**src/rtl/cpu_pkg.sv**
```systemverilog
// cpu_pkg: definitions shared across the CPU pipeline.
//   XLEN          - machine word width
//   NOP           - encoding loaded into the IF/ID instruction register for a bubble
//   fetch_state_e - fetch stage FSM states
//   buf_entry_t   - {pc, instr} pair held by the fetch buffer
package cpu_pkg;

    localparam int XLEN = 32;

    localparam logic [XLEN-1:0] NOP = 32'h0000_0000;

    typedef enum logic [1:0] {
        INIT  = 2'd0,
        RUN   = 2'd1,
        FLUSH = 2'd2
    } fetch_state_e;

    typedef struct packed {
        logic [XLEN-1:0] pc;
        logic [XLEN-1:0] instr;
    } buf_entry_t;

endpackage

```
**src/rtl/fetch_buf.sv**
```systemverilog
// fetch_buf: two-entry FIFO of fetched {pc, instr} pairs.
//   clk, rst     - clock, asynchronous active-high reset
//   clear_i      - drop all entries (takes priority over push/pop)
//   push_i       - write push_data_i; accepted when not full or when popping
//   pop_i        - drop the head entry; ignored when empty
//   head_o       - oldest entry (meaningful only when !empty_o)
//   full_o, empty_o, count_o - occupancy status
module fetch_buf
    import cpu_pkg::*;
(
    input  logic       clk,
    input  logic       rst,
    input  logic       clear_i,
    input  logic       push_i,
    input  buf_entry_t push_data_i,
    input  logic       pop_i,
    output buf_entry_t head_o,
    output logic       full_o,
    output logic       empty_o,
    output logic [1:0] count_o
);

    buf_entry_t mem_q [2];
    buf_entry_t mem_d [2];
    logic       rd_ptr_q, rd_ptr_d;
    logic       wr_ptr_q, wr_ptr_d;
    logic [1:0] count_q, count_d;
    logic       do_push, do_pop;

    assign empty_o = (count_q == 2'd0);
    assign full_o  = (count_q == 2'd2);
    assign count_o = count_q;
    assign head_o  = mem_q[rd_ptr_q];

    // A push into a full FIFO is legal when the head leaves in the same cycle.
    always_comb begin
        mem_d    = mem_q;
        rd_ptr_d = rd_ptr_q;
        wr_ptr_d = wr_ptr_q;
        count_d  = count_q;
        do_pop   = pop_i && !empty_o;
        do_push  = push_i && (!full_o || do_pop);
        if (clear_i) begin
            rd_ptr_d = 1'b0;
            wr_ptr_d = 1'b0;
            count_d  = 2'd0;
        end else begin
            if (do_pop) begin
                rd_ptr_d = ~rd_ptr_q;
            end
            if (do_push) begin
                mem_d[wr_ptr_q] = push_data_i;
                wr_ptr_d        = ~wr_ptr_q;
            end
            count_d = count_q + {1'b0, do_push} - {1'b0, do_pop};
        end
    end

    always_ff @(posedge clk or posedge rst) begin
        if (rst) begin
            for (int i = 0; i < 2; i++) begin
                mem_q[i] <= '0;
            end
            rd_ptr_q <= 1'b0;
            wr_ptr_q <= 1'b0;
            count_q  <= 2'd0;
        end else begin
            mem_q    <= mem_d;
            rd_ptr_q <= rd_ptr_d;
            wr_ptr_q <= wr_ptr_d;
            count_q  <= count_d;
        end
    end

endmodule

```
**src/rtl/fetch_stage.sv**
```systemverilog
// fetch_stage: instruction fetch with a 2-entry prefetch buffer feeding the IF/ID register.
//   clk, rst                 - clock, asynchronous active-high reset
//   stall_i                  - hold the IF/ID outputs, nothing pops
//   redirect_i/redirect_pc_i - taken branch/jump pulse and its target (wins over stall)
//   imem_req_o/imem_addr_o   - instruction memory read request and address
//   imem_valid_i/imem_rdata_i- memory response, one cycle after the request
//   valid_o/instr_o/pc_o     - IF/ID register contents
// Optional build macro FETCH_STATS_EN adds stall_cnt_o and bubble_cnt_o
// (saturating counts of stalled cycles and loaded bubbles).
module fetch_stage
    import cpu_pkg::*;
#(
    parameter logic [XLEN-1:0] RESET_PC = 32'h0000_0000,
    parameter logic [XLEN-1:0] PC_STEP  = 32'd4
) (
    input  logic            clk,
    input  logic            rst,
    input  logic            stall_i,
    input  logic            redirect_i,
    input  logic [XLEN-1:0] redirect_pc_i,
    output logic            imem_req_o,
    output logic [XLEN-1:0] imem_addr_o,
    input  logic            imem_valid_i,
    input  logic [XLEN-1:0] imem_rdata_i,
    output logic            valid_o,
    output logic [XLEN-1:0] instr_o,
    output logic [XLEN-1:0] pc_o
`ifdef FETCH_STATS_EN
    ,
    output logic [31:0]     stall_cnt_o,
    output logic [31:0]     bubble_cnt_o
`endif
);

    fetch_state_e    state_q, state_d;
    logic [XLEN-1:0] pc_q, pc_d;
    logic            epoch_q, epoch_d;
    logic            inflight_q, inflight_d;
    logic [XLEN-1:0] inflight_pc_q, inflight_pc_d;
    logic            inflight_epoch_q, inflight_epoch_d;
    logic            valid_q, valid_d;
    logic [XLEN-1:0] instr_q, instr_d;
    logic [XLEN-1:0] pc_out_q, pc_out_d;

    logic            credit, req, resp_live, advance, pop, bypass, push;
    logic [1:0]      occupancy;
    buf_entry_t      resp_entry, buf_head;
    logic            buf_full, buf_empty;
    logic [1:0]      buf_count;

    fetch_buf u_buf (
        .clk         (clk),
        .rst         (rst),
        .clear_i     (redirect_i),
        .push_i      (push),
        .push_data_i (resp_entry),
        .pop_i       (pop),
        .head_o      (buf_head),
        .full_o      (buf_full),
        .empty_o     (buf_empty),
        .count_o     (buf_count)
    );

    assign imem_req_o  = req;
    assign imem_addr_o = pc_q;
    assign valid_o     = valid_q;
    assign instr_o     = instr_q;
    assign pc_o        = pc_out_q;

    // Memory latency is fixed at one cycle, so at most one request is ever in
    // flight. A response arriving while the buffer is empty goes straight to
    // the IF/ID register, giving a two-cycle request-to-valid latency. The
    // in-flight tag is compared with the post-redirect epoch so a response
    // landing in the redirect cycle is already stale.
    always_comb begin
        occupancy  = buf_count + {1'b0, inflight_q};
        credit     = (occupancy < 2'd2);
        req        = (state_q != INIT) && credit && !redirect_i;
        epoch_d    = epoch_q ^ redirect_i;
        resp_live  = imem_valid_i && inflight_q && (inflight_epoch_q == epoch_d);
        resp_entry.pc    = inflight_pc_q;
        resp_entry.instr = imem_rdata_i;
        advance    = !stall_i && !redirect_i;
        pop        = advance && !buf_empty;
        bypass     = advance && buf_empty && resp_live;
        push       = resp_live && !bypass && (!buf_full || pop);

        inflight_d       = req;
        inflight_pc_d    = pc_q;
        inflight_epoch_d = epoch_q;

        pc_d = pc_q;
        if (redirect_i) begin
            pc_d = redirect_pc_i;
        end else if (req) begin
            pc_d = pc_q + PC_STEP;
        end

        valid_d  = valid_q;
        instr_d  = instr_q;
        pc_out_d = pc_out_q;
        if (redirect_i) begin
            valid_d = 1'b0;
            instr_d = NOP;
        end else if (!stall_i) begin
            if (pop) begin
                valid_d  = 1'b1;
                instr_d  = buf_head.instr;
                pc_out_d = buf_head.pc;
            end else if (bypass) begin
                valid_d  = 1'b1;
                instr_d  = resp_entry.instr;
                pc_out_d = resp_entry.pc;
            end else begin
                valid_d = 1'b0;
                instr_d = NOP;
            end
        end

        state_d = state_q;
        if (redirect_i) begin
            state_d = FLUSH;
        end else begin
            case (state_q)
                INIT:    state_d = RUN;
                RUN:     state_d = RUN;
                FLUSH:   state_d = RUN;
                default: state_d = INIT;
            endcase
        end
    end

    always_ff @(posedge clk or posedge rst) begin
        if (rst) begin
            state_q          <= INIT;
            pc_q             <= RESET_PC;
            epoch_q          <= 1'b0;
            inflight_q       <= 1'b0;
            inflight_pc_q    <= '0;
            inflight_epoch_q <= 1'b0;
            valid_q          <= 1'b0;
            instr_q          <= NOP;
            pc_out_q         <= '0;
        end else begin
            state_q          <= state_d;
            pc_q             <= pc_d;
            epoch_q          <= epoch_d;
            inflight_q       <= inflight_d;
            inflight_pc_q    <= inflight_pc_d;
            inflight_epoch_q <= inflight_epoch_d;
            valid_q          <= valid_d;
            instr_q          <= instr_d;
            pc_out_q         <= pc_out_d;
        end
    end

`ifdef FETCH_STATS_EN
    logic        bubble_load;
    logic [31:0] stall_cnt_q, stall_cnt_d;
    logic [31:0] bubble_cnt_q, bubble_cnt_d;

    // Bubbles come from redirects and from unstalled cycles with nothing to load.
    always_comb begin
        bubble_load  = redirect_i || (advance && !pop && !bypass);
        stall_cnt_d  = stall_cnt_q;
        bubble_cnt_d = bubble_cnt_q;
        if (stall_i && (stall_cnt_q != 32'hFFFF_FFFF)) begin
            stall_cnt_d = stall_cnt_q + 32'd1;
        end
        if (bubble_load && (bubble_cnt_q != 32'hFFFF_FFFF)) begin
            bubble_cnt_d = bubble_cnt_q + 32'd1;
        end
    end

    always_ff @(posedge clk or posedge rst) begin
        if (rst) begin
            stall_cnt_q  <= '0;
            bubble_cnt_q <= '0;
        end else begin
            stall_cnt_q  <= stall_cnt_d;
            bubble_cnt_q <= bubble_cnt_d;
        end
    end

    assign stall_cnt_o  = stall_cnt_q;
    assign bubble_cnt_o = bubble_cnt_q;
`endif

endmodule

```
**config.mk**
```make
export PLATFORM = asap7
export DESIGN_NAME = fetch_stage
export DESIGN_NICKNAME = d
export VERILOG_FILES = /design/src/rtl/cpu_pkg.sv /design/src/rtl/fetch_buf.sv /design/src/rtl/fetch_stage.sv
export SDC_FILE = /design/constraint.sdc
export NUM_CORES = 1
export LEC_CHECK = 0
export ABC_CLOCK_PERIOD_IN_PS = 760
export BUFFER_PORTS_ARGS = -buffer_cell BUFx2_ASAP7_75t_R
export CAP_MARGIN = 30
export CORE_MARGIN = 1.5
export CORE_UTILIZATION = 35
export CORNER = TC
export CTS_CLUSTER_DIAMETER = 30
export DETAILED_ROUTE_END_ITERATION = 10
export GPL_TIMING_DRIVEN = 0
export PLACE_DENSITY = 0.56
export SYNTH_ARGS = -nofsm -noshare
export SYNTH_HDL_FRONTEND = slang
export SYNTH_SLANG_ARGS = --single-unit
export TNS_END_PERCENT = 1
```
**constraint.sdc**
```tcl
# times in ps, capacitances in fF
create_clock -name clk -period 760 [get_ports clk]
set_input_delay 0 -clock clk [delete_from_list [all_inputs] [get_ports clk]]
set_output_delay 0 -clock clk [all_outputs]
set_load 0.5 [all_outputs]
```
==> qor.yml, run 1 <==
die:
  dieWidth_microns: 26.2
  start_util_pct: 35.5
  dieArea_sq_um: 689
  die_h_microns: 26.2
  num_rows: 85
  io_pins: 167
  core-area_sq_um: 533
setup_path:
  path_max_fanout: 9
  path_class: "register to register"
  crit_path_frequent_cell: "BUFx2"
  r2r_cells: 9
  rr_endpoint: "imem_addr_o[19]"
  worst_setup_path_end_kind: "register"
  crit_path_start_kind: "register"
  endpoint: "imem_addr_o[19]"
  arrival_ps: 432
  crit_chain: "BUFx2, OR3x1, AO21x1, INVx2, AND5x1, AO32x1, BUFx2, AO21x1, BUFx2"
  cp-startpoint: "u_buf.count_o[1]"
  reg2reg_slack_ps: 398
  critPathRequiredTime_ps: 830
  cp_slowest_cell: "AND5x1"
  cp_slowest_stage_delay_ps: 66
  r2r_start: "u_buf.count_o[1]"
timing:
  clock.fmax_ghz: 2.76
  relSlewSlack_pct: 46.6
  grt_setup_unrepaired: "no"
  holdWs_ps: 4.41
  final_max_slew_viol_count: 0
  layout_setup_ws_ps: 398
  fin_tns_setup_ps: 0
  finalHoldViolCount: 0
  min_period_ps: 362
  setup_violations: 0
  min_period_over_period_pct: 47.6
  skew_ps: 8.95
  worst_slew_pin_slew_ps: 171
power:
  p_leak_nw: 186
  seq_power_share_pct: 43.7
  total_power_mw: 1.36
  ir_worst_vdd_v: 0.00164
  power.net_switching_uw: 408
  combinationalPowerShare_pct: 33.1
  power_density_nw_per_um2: 5470
  p_int_uw: 951
  swShare_pct: 30.0
  clkPwrFrac_pct: 23.3
routing:
  drc: 0
  vias: 14400
  wl_per_cell_microns: 2.27
  drt.antenna.violating_nets: 0
  routed_via_density: 6.75
  routed_wl_microns: 4830
  drt_iter0_drc: 249
  first_pass_iters: 4
logic_synthesis:
  synth.most_common_cell: "DFFASRHQNx1"
  yosysSeqAreaShare_pct: 53.3
  netlist_instances: 1195
  synthTopCellsByArea: "DFFASRHQNx1, OA21x2, AND2x2, AOI21x1, AOI211x1"
  synth_top_area_share_pct: 53.3
  synthTopCellsByCount: "DFFASRHQNx1, INVx1, AND2x2"
  syn_area_per_cell_sq_um: 0.158
  synthFlopType: "DFFASRHQNx1"
  syn-cell-area_sq_um: 189
  async_reset_ff_share_pct: 100
  ys_warn_count: 1
  synth_top_area_cell: "DFFASRHQNx1"
  ys_types: 36
  ys_ff_latch: 266
cells_and_area:
  post-route-util_pct: 46.6
  fin_nets: 2019
  multi_input_area_sq_um: 76.2
  fin_cells: 2129
  antenna_cells: 0
  final.fill_count: 2733
  final_area_sq_um: 248
  synthToLayoutAreaGrowth_pct: 31.3
  drive_above_1_share_pct: 43.5
  regArea_sq_um: 101
clock_network:
  clkTransAtPathRegs_ps: 18
  cts_tree: "done"
  numCtsBuffers: 17
  cts.htree.levels: 1
  cts_root_buf: "BUFx8"
  clk_latency_ps: 88
  clock_path_buffers: 3
  postCtsSetupRepairBufs: 0
  clock_sinks: 266
place:
  io_buffer_count: 166
  place_ws_ps: 434
  gp_congestion: 0.545
  placed_cell_area_sq_um: 220
  dpl.cell_count: 1801
  hpwl_microns: 3440
global_routing:
  grt_pass1_wl_microns: 7510
  grt_pass1_vias: 13500
  grt_max_degree: 59
  overflow: 0
  grt.total_usage_pct: 8.31
flow_run:
  cap_violations: 0
hold_path:
  min_path_type: "input pin to register"
outcome:
  status: "complete, no violations"
logic make-up (layout without fill, tap and decap cells):
group | count (synthesis) | in the layout | share of synthesized area, %
simple gates | 351 | 351 | 16.7
buf+inv | 200 | 699 | 6.37
xor+xnor | 7 | 7 | 0.609
other cells | 1 | 266 | 0.0231
compound gates | 370 | 370 | 23.0
flops | 266 | 266 | 53.3
cell usage in the layout, fill, tap and decap left out, drive strengths merged, types with 2 or more instances in the layout:
cell	synthesis	final
OAI21	39	39
AO32	14	14
NOR3	4	4
NOR2	16	16
AND2	110	110
OR3	16	16
AO221	36	36
OA211	8	8
OA21	102	102
INV	115	117
AO21	61	61
AO211	2	2
AND3	68	68
DFFASRHQN	266	266
XOR2	2	2
AOI211	35	35
XNOR2	5	5
TIEHI	1	266
AND4	7	7
AOI21	65	65
OR5	7	7
OR4	10	10
AND5	4	4
AO22	6	6
NAND2	70	70
BUF	85	581
OR2	38	38
worst max-delay path: cells and delay by family, from the launching register on:
kind                   cells  cell delay [ps]
flip-flops                 1               54
AND/OR/NAND/NOR            2              100
AO/OA/AOI/OAI              3               86
buffers and inverters      4              100
sequential cells by signal, summed over array words and instances (netlist names), 2 cells and up:
signal / flops
u_buf.mem_q: 128
imem_addr_o: 32
inflight_pc_q: 32
instr_o: 32
pc_o: 32
state_q: 2
u_buf.count_o: 2
power by group through the flow:
stage	Sequential [mW]	Clock (mW)	Combinational, mW
final	0.593	0.316	0.449
after global routing	0.600	0.334	0.476
after CTS	0.594	0.322	0.452
after detailed placement	0.603	0	0.407
after global placement	0.611	0	0.400
after floorplan	0.597	0	0.322
area by class of cell:
type	instances	area share [%]
tap	170	2.00
sequential	266	40.6
clock inverter	3	0.217
timing repair buffer	471	14.5
buffer	85	2.82
inverter	115	2.05
tie	266	4.68
clock buffer	25	2.46
multi-input combinational	728	30.7
layer usage:
layer	part of all wire, %	wire (microns)	up-vias	GRT usage (%)
M2	39	1880	8210	19.5
M5	2.1	103	0	1.24
M3	51	2450	758	17.7
M7	0	0	-	0
M6	0	0	0	0
M1	-	-	5313	-
M4	8.2	396	92	1.90
worst min-delay path by stage:
| stage | start | slack, ps | cells after the start | end |
|---|---|---|---|---|
| 6_report | imem_rdata_i[0] | 4 | 6 | u_buf.mem_q[0] |
| 5_1_grt | redirect_pc_i[29] | 2 | 6 | imem_addr_o[29] |
| 4_1_cts | redirect_pc_i[16] | 0.4 | 6 | imem_addr_o[16] |
| 3_5_place_dp | redirect_i | 16 | 1 | state_q[1] |
| 3_3_place_gp | redirect_i | 16 | 1 | state_q[1] |
| 2_1_floorplan | redirect_i | -10 | 0 | state_q[1] |
timing repair:
| action | 4_1_cts | 5_1_grt |
|---|---|---|
| resized for setup | 0 | 0 |
| hold buffers | 300 | 0 |
| hold endpoints to repair | 255 | 0 |
Power figures use the tool's default switching activity.
==> run 2, diff against run 1 <==
- ABC_AREA: default -> 1
- ABC_CLOCK_PERIOD_IN_PS: 760 -> 310
- PLACE_DENSITY: 0.56 -> 0.58
- clock period: 760 -> 310 ps (I/O delays scaled with it)
==> qor.yml, run 2 <==
routing:
  drt_iter0_drc: 310  # +24%
  first_pass_iters: 4  # unchanged
  drt.antenna.violating_nets: 0  # unchanged
  drc: 0  # unchanged
  wl_m3_microns: 2740  # +12%
  vias: 16200  # +13%
  wl_per_cell_microns: 2.15  # -5.1%
  m2_length_microns: 2120  # +13%
  routed_wl_microns: 5420  # +12%
  routed_via_density: 6.46  # -4.3%
  wl_m4_microns: 423  # +6.8%
setup_path:
  crit_path_start_kind: "register"
  r2r_start: "u_buf.count_o[1]"
  cp-startpoint: "u_buf.count_o[1]"
  critPathRequiredTime_ps: 373  # -457 ps
  arrival_ps: 369  # -63 ps
  reg2reg_slack_ps: 3  # -395 ps
  path_max_fanout: 10  # +1
  worst_setup_path_end_kind: "register"
  path_class: "register to register"
logic_synthesis:
  ys_warn_count: 1  # unchanged
  ys_types: 27  # -25%
  synth.most_common_cell: "OAI21x1"
  synth_top_area_cell: "DFFASRHQNx1"
  synth_comb_area_leader: "compound AO/OA/AOI/OAI gates"
  synth-adder-area-share_pct: 0  # unchanged
  syn-cell-area_sq_um: 219  # +16%
  async_reset_ff_share_pct: 100  # unchanged
  synthTopCellsByArea: "DFFASRHQNx1, OAI21x1, NAND2x1, INVx1, AO21x1"
  ys_ff_latch: 266  # unchanged
  synth_xor_area_share_pct: 0.879  # +0.27 points
  synthSimpleGateAreaFrac_pct: 18.3  # +1.5 points
  synthTopCellsByCount: "OAI21x1, INVx1, DFFASRHQNx1"
  yosysSeqAreaShare_pct: 46.1  # -7.2 points
  synthFlopType: "DFFASRHQNx1"
  netlist_instances: 1580  # +32%
  synth_top_area_share_pct: 46.1  # -7.2 points
  syn_area_per_cell_sq_um: 0.139  # -12%
  synth_compound_area_share_pct: 25.4  # +2.5 points
place:
  gp_congestion: 0.553  # +1.5%
  placed_cell_area_sq_um: 249  # +13%
  hpwl_microns: 3930  # +14%
  io_buffer_count: 166  # unchanged
die:
  core-area_sq_um: 620  # +16%
  num_rows: 92  # +8.2%
  dieWidth_microns: 28.0  # +6.7%
  dieArea_sq_um: 784  # +14%
  io_pins: 167  # unchanged
  die_h_microns: 28.0  # +6.7%
  start_util_pct: 35.3  # -0.18 points
global_routing:
  grt_max_degree: 87  # +47%
  grt_pass1_vias: 15200  # +12%
  top_usage_layer: "M2"
  grt_pass1_wl_microns: 8410  # +12%
  m3_usage_pct: 17.5  # -0.11 points
  grtUsagem4_pct: 1.50  # -0.40 points
  use_m2_pct: 19.6  # +0.049 points
  grt.total_usage_pct: 8.25  # -0.060 points
  overflow: 0  # unchanged
cells_and_area:
  drive_above_1_share_pct: 29.4  # -14 points
  top_register: "u_buf.mem_q"
  synthToLayoutAreaGrowth_pct: 27.2
  final_cell_mix: "BUFx2, OAI21x1, INVx1"
  final_area_sq_um: 278  # +12%
  final_common_cell: "BUFx2"
  largest_reg_flops: 128  # unchanged
  fin_nets: 2391  # +18%
  antenna_cells: 0  # unchanged
clock_network:
  numCtsBuffers: 17  # unchanged
  cts_tree: "done"
  cts_root_buf: "BUFx8"
  clock_sinks: 266  # unchanged
  cts.htree.levels: 1  # unchanged
  clock_path_buffers: 3  # unchanged
  clk_latency_ps: 86  # -2 ps
  clkTransAtPathRegs_ps: 18  # about the same
hold_path:
  min_path_type: "input pin to register"
  hold_start: "imem_rdata_i[11]"
timing:
  min_period_ps: 307  # -55.2 ps
  finalHoldViolCount: 0  # unchanged
  final_max_slew_viol_count: 0  # unchanged
  clock.fmax_ghz: 3.26  # +18%
  skew_ps: 8.74  # -0.214 ps
  min_period_over_period_pct: 99.0  # +51 points
  setup_violations: 0  # unchanged
  worst_slew_pin_slew_ps: 192  # +21.7 ps
  relSlewSlack_pct: 39.9  # -6.8 points
  grt_setup_unrepaired: "yes"
power:
  ir_worst_vdd_v: 0.00447  # +170%
  power_density_nw_per_um2: 12700  # +130%
  p_leak_nw: 196  # +5.6%
  total_power_mw: 3.55  # +160%
flow_run:
  cap_violations: 0  # unchanged
outcome:
  status: "complete, no violations"
-- run 2: repair_timing --
action | CTS | global route
hold buffers | 282 | 0
gates resized for setup | 23 | 11
setup endpoints to repair | 190 | 162
pin swaps | 2 | 1
setup buffers | 5 | 2
endpoints found under the hold margin | 242 | 0
-- run 2: cell type report --
class / instances / area [sq um]
Multi-Input combinational cell: 939 / 98.2
Clock inverter: 4 / 0.321
Fill cell: 3168 / 341
Tie cell: 266 / 11.6
Inverter: 278 / 12.3
Buffer: 96 / 8.72
Sequential cell: 266 / 101
Timing Repair Buffer: 458 / 34.6
Clock buffer: 25 / 6.30
Tap cell: 184 / 5.37
-- run 2: report_power, final --
part           switching [mW]  internal, mW
clock                   0.367         0.427
combinational           0.809         0.583
sequential              0.145          1.22
-- run 2: path summary, 6_finish.rpt --
check / end / cells past startpoint
max: u_buf.mem_q[83] / 9
min: instr_o[11] / 7
max reg2reg: u_buf.mem_q[83] / 9
max in group asynchronous: instr_o[3] / 8
min reg2reg: inflight_pc_q[0] / 1
min in group asynchronous: imem_addr_o[19] / 6
-- run 2: cell families after synthesis --
kind of cell,Yosys count
buffers and inverters,374
AOI/OAI and AO/OA,504
DFF,266
xor gates and xnor gates,12
other,1
and+or+nand+nor,423
-- run 2: metrics by stage --
step | instances | setup TNS (ps) | util [%] | hold WS [ps] | worst slack, ps
floorplan | 1845 | 0 | - | -10.4 | 8.86
global placement | 2195 | -17014 | 40.0 | 17.7 | -55.9
detailed placement | 2198 | -5485 | 40.2 | 15.4 | -45.9
CTS | 2514 | -16.0 | 44.8 | 0.429 | -10.2
global route | 2516 | -254 | 44.9 | 1.35 | -7.32
finish | 2516 | 0 | 44.9 | 3.50 | 3.13
-- run 2: worst max-delay path, cell delays in order (launching register included) --
cell and delay [ps]:
DFFASRHQNx1 76, NAND2x2 35, NAND2x2 22, OAI21x1 18
NAND3x2 16, INVx2 21, NAND2x1 17, BUFx6f 28
BUFx6f 28, OAI21x1 15
-- run 2: per-layer routing --
metal | vias up | part of all wire (%)
M5 | 0 | 2.3
M6 | 0 | 0
M2 | 9166 | 39
M7 | - | 0
M3 | 801 | 51
M4 | 107 | 7.8
M1 | 6175 | -
==> run 3, diff against run 2 <==
- PLACE_DENSITY: 0.58 -> 0.52
==> qor.yml, run 3 (synthesis results as in run 2) <==
outcome:
  status: "finished, violations left"
  violations: "negative setup slack"
setup_path:
  crit_path_start_kind: "register"
  r2r_cells: 7  # -2
  critPathTopFamily: "buffers and inverters"
  path_max_fanout: 10  # unchanged
  path_buf_inv: 2  # -1
  cp-startpoint: "u_buf.count_o[1]"
  path_class: "register to register"
  rr_endpoint: "pc_o[15]"
  r2r_start: "u_buf.count_o[1]"
  cp_slowest_stage_delay_ps: 82  # +6 ps
  cp_slowest_cell: "DFFASRHQNx1"
  critPathRequiredTime_ps: 379  # +6 ps
  worst_setup_path_end_kind: "register"
  reg2reg_slack_ps: -5  # -8 ps
  arrival_ps: 384  # +14 ps
  crit_chain: "NAND2x2, NAND2x2, BUFx2, BUFx3, OAI21x1, OAI21x1, NAND2x1"
routing:
  first_pass_iters: 4  # unchanged
  wl_m4_microns: 379  # -10%
  m2_length_microns: 2220  # +4.5%
  wl_m3_microns: 2870  # +4.7%
  drc: 0  # unchanged
  wl_per_cell_microns: 2.20  # +2.2%
  drt.antenna.violating_nets: 0  # unchanged
  routed_via_density: 6.49  # +0.48%
  drt_iter0_drc: 302  # -2.6%
  vias: 16500  # +1.3%
  routed_wl_microns: 5580  # +3.0%
global_routing:
  grt_max_degree: 91  # +4.6%
  grt.total_usage_pct: 8.55  # +0.30 points
  overflow: 0  # unchanged
  grt_pass1_wl_microns: 8680  # +3.2%
  grt_pass1_vias: 15400  # +1.5%
die:
  io_pins: 167  # unchanged
  die_h_microns: 28.0  # unchanged
  dieArea_sq_um: 784  # unchanged
  num_rows: 92  # unchanged
  core-area_sq_um: 620  # unchanged
  dieWidth_microns: 28.0  # unchanged
  start_util_pct: 35.3  # unchanged
clock_network:
  cts.htree.levels: 1  # unchanged
  clock_sinks: 266  # unchanged
  clkTransAtPathRegs_ps: 17  # about the same
  cts_root_buf: "BUFx8"
  clk_latency_ps: 89  # +3 ps
  numCtsBuffers: 18  # +1
  clock_path_buffers: 3  # unchanged
  cts_tree: "done"
place:
  dpl.cell_count: 2198  # unchanged
  io_buffer_count: 166  # unchanged
  placed_cell_area_sq_um: 249  # unchanged
  gp_congestion: 0.554  # +0.20%
  hpwl_microns: 3980  # +1.3%
cells_and_area:
  fin_cells: 2537  # +0.83%
  post-route-util_pct: 45.4  # +0.45 points
  synthToLayoutAreaGrowth_pct: 28.4
  fin_nets: 2410  # +0.79%
  drive_above_1_share_pct: 29.9  # +0.55 points
  final_cell_mix: "BUFx2, OAI21x1, INVx1"
  final_area_sq_um: 281  # +1.0%
  final.fill_count: 3245  # +2.4%
  largest_reg_flops: 128  # unchanged
  top_register: "u_buf.mem_q"
  antenna_cells: 0  # unchanged
  final_common_cell: "BUFx2"
timing:
  relSlewSlack_pct: 50.8  # +11 points
  clock.fmax_ghz: 3.17  # -2.6%
  min_period_over_period_pct: 102  # +2.6 points
  skew_ps: 8.98  # +0.248 ps
  min_period_ps: 315  # +8.13 ps
  setup_violations: 9  # +9
  final_max_slew_viol_count: 0  # unchanged
  fin_tns_setup_ps: -13.9  # -13.9 ps
  layout_setup_ws_ps: -5.00  # -8.13 ps
  holdWs_ps: 3.23  # -0.267 ps
  grt_setup_unrepaired: "yes"
  worst_slew_pin_slew_ps: 157  # -35.1 ps
  finalHoldViolCount: 0  # unchanged
power:
  p_leak_nw: 200  # +2.0%
  power_density_nw_per_um2: 12900  # +1.2%
  ir_worst_vdd_v: 0.00399  # -11%
hold_path:
  hold_start: "imem_rdata_i[3]"
  hold_depth: 7  # unchanged
  holdPathEnd: "instr_o[3]"
  min_path_type: "input pin to register"
flow_run:
  cap_violations: 0  # unchanged
[run 3: what timing repair did]
item	in CTS	in global routing
resized for setup	19	28
hold endpoints to repair	339	1
hold buffers	303	1
pin swaps	2	5
setup buffers	3	0
endpoints found under the setup margin	189	205
[run 3: through the flow]
stage               setup WS [ps]  total power, mW
floorplan                    8.86             2.44
global placement            -55.3             2.69
detailed placement          -48.2             2.71
CTS                         -7.09             3.65
global route                -12.8             3.78
finish                      -5.00             3.63
[run 3: worst max path at each step]
stage                     cells after the start  slack, ps                to
after detailed placement                      7        -48          pc_o[17]
after CTS                                     6         -7   imem_addr_o[12]
after floorplan                               8          9  u_buf.mem_q[112]
after global placement                        2        -55           pc_o[3]
final                                         7         -5          pc_o[15]
after global routing                          7        -13          pc_o[17]
[run 3: power breakdown]
group	switching [mW]	internal, mW
registers	0.143	1.22
clock network	0.393	0.474
logic	0.810	0.588
total	1.35	2.28
[run 3: per-layer routing]
metal  up-vias  track usage [%]  part of all wire (%)
M4         113             1.58                   6.8
M2        9447             20.1                    40
M1        6216                -                     -
M6           0                0                     0
M5           0             1.17                   2.0
M7           -                0                     0
M3         687             18.5                    52
[run 3: cell type report]
cell class | instances | area, sq um | share of cell area (%)
repair buffers | 476 | 36.0 | 12.8
well taps | 184 | 5.37 | 1.91
tie cells | 266 | 11.6 | 4.14
clock buffers | 25 | 6.82 | 2.43
flip-flops and latches | 266 | 101 | 35.9
clock inverters | 7 | 0.846 | 0.301
multi-input cells | 939 | 98.2 | 34.9
inverters | 278 | 12.3 | 4.39
plain buffers | 96 | 9.16 | 3.26
[run 3: worst min-delay path, cell delays in order]
cell and delay (ps):
BUFx2 15, BUFx2 17, BUFx2 17, BUFx2 17, BUFx2 19, NAND2x1 12
NAND3x1 9
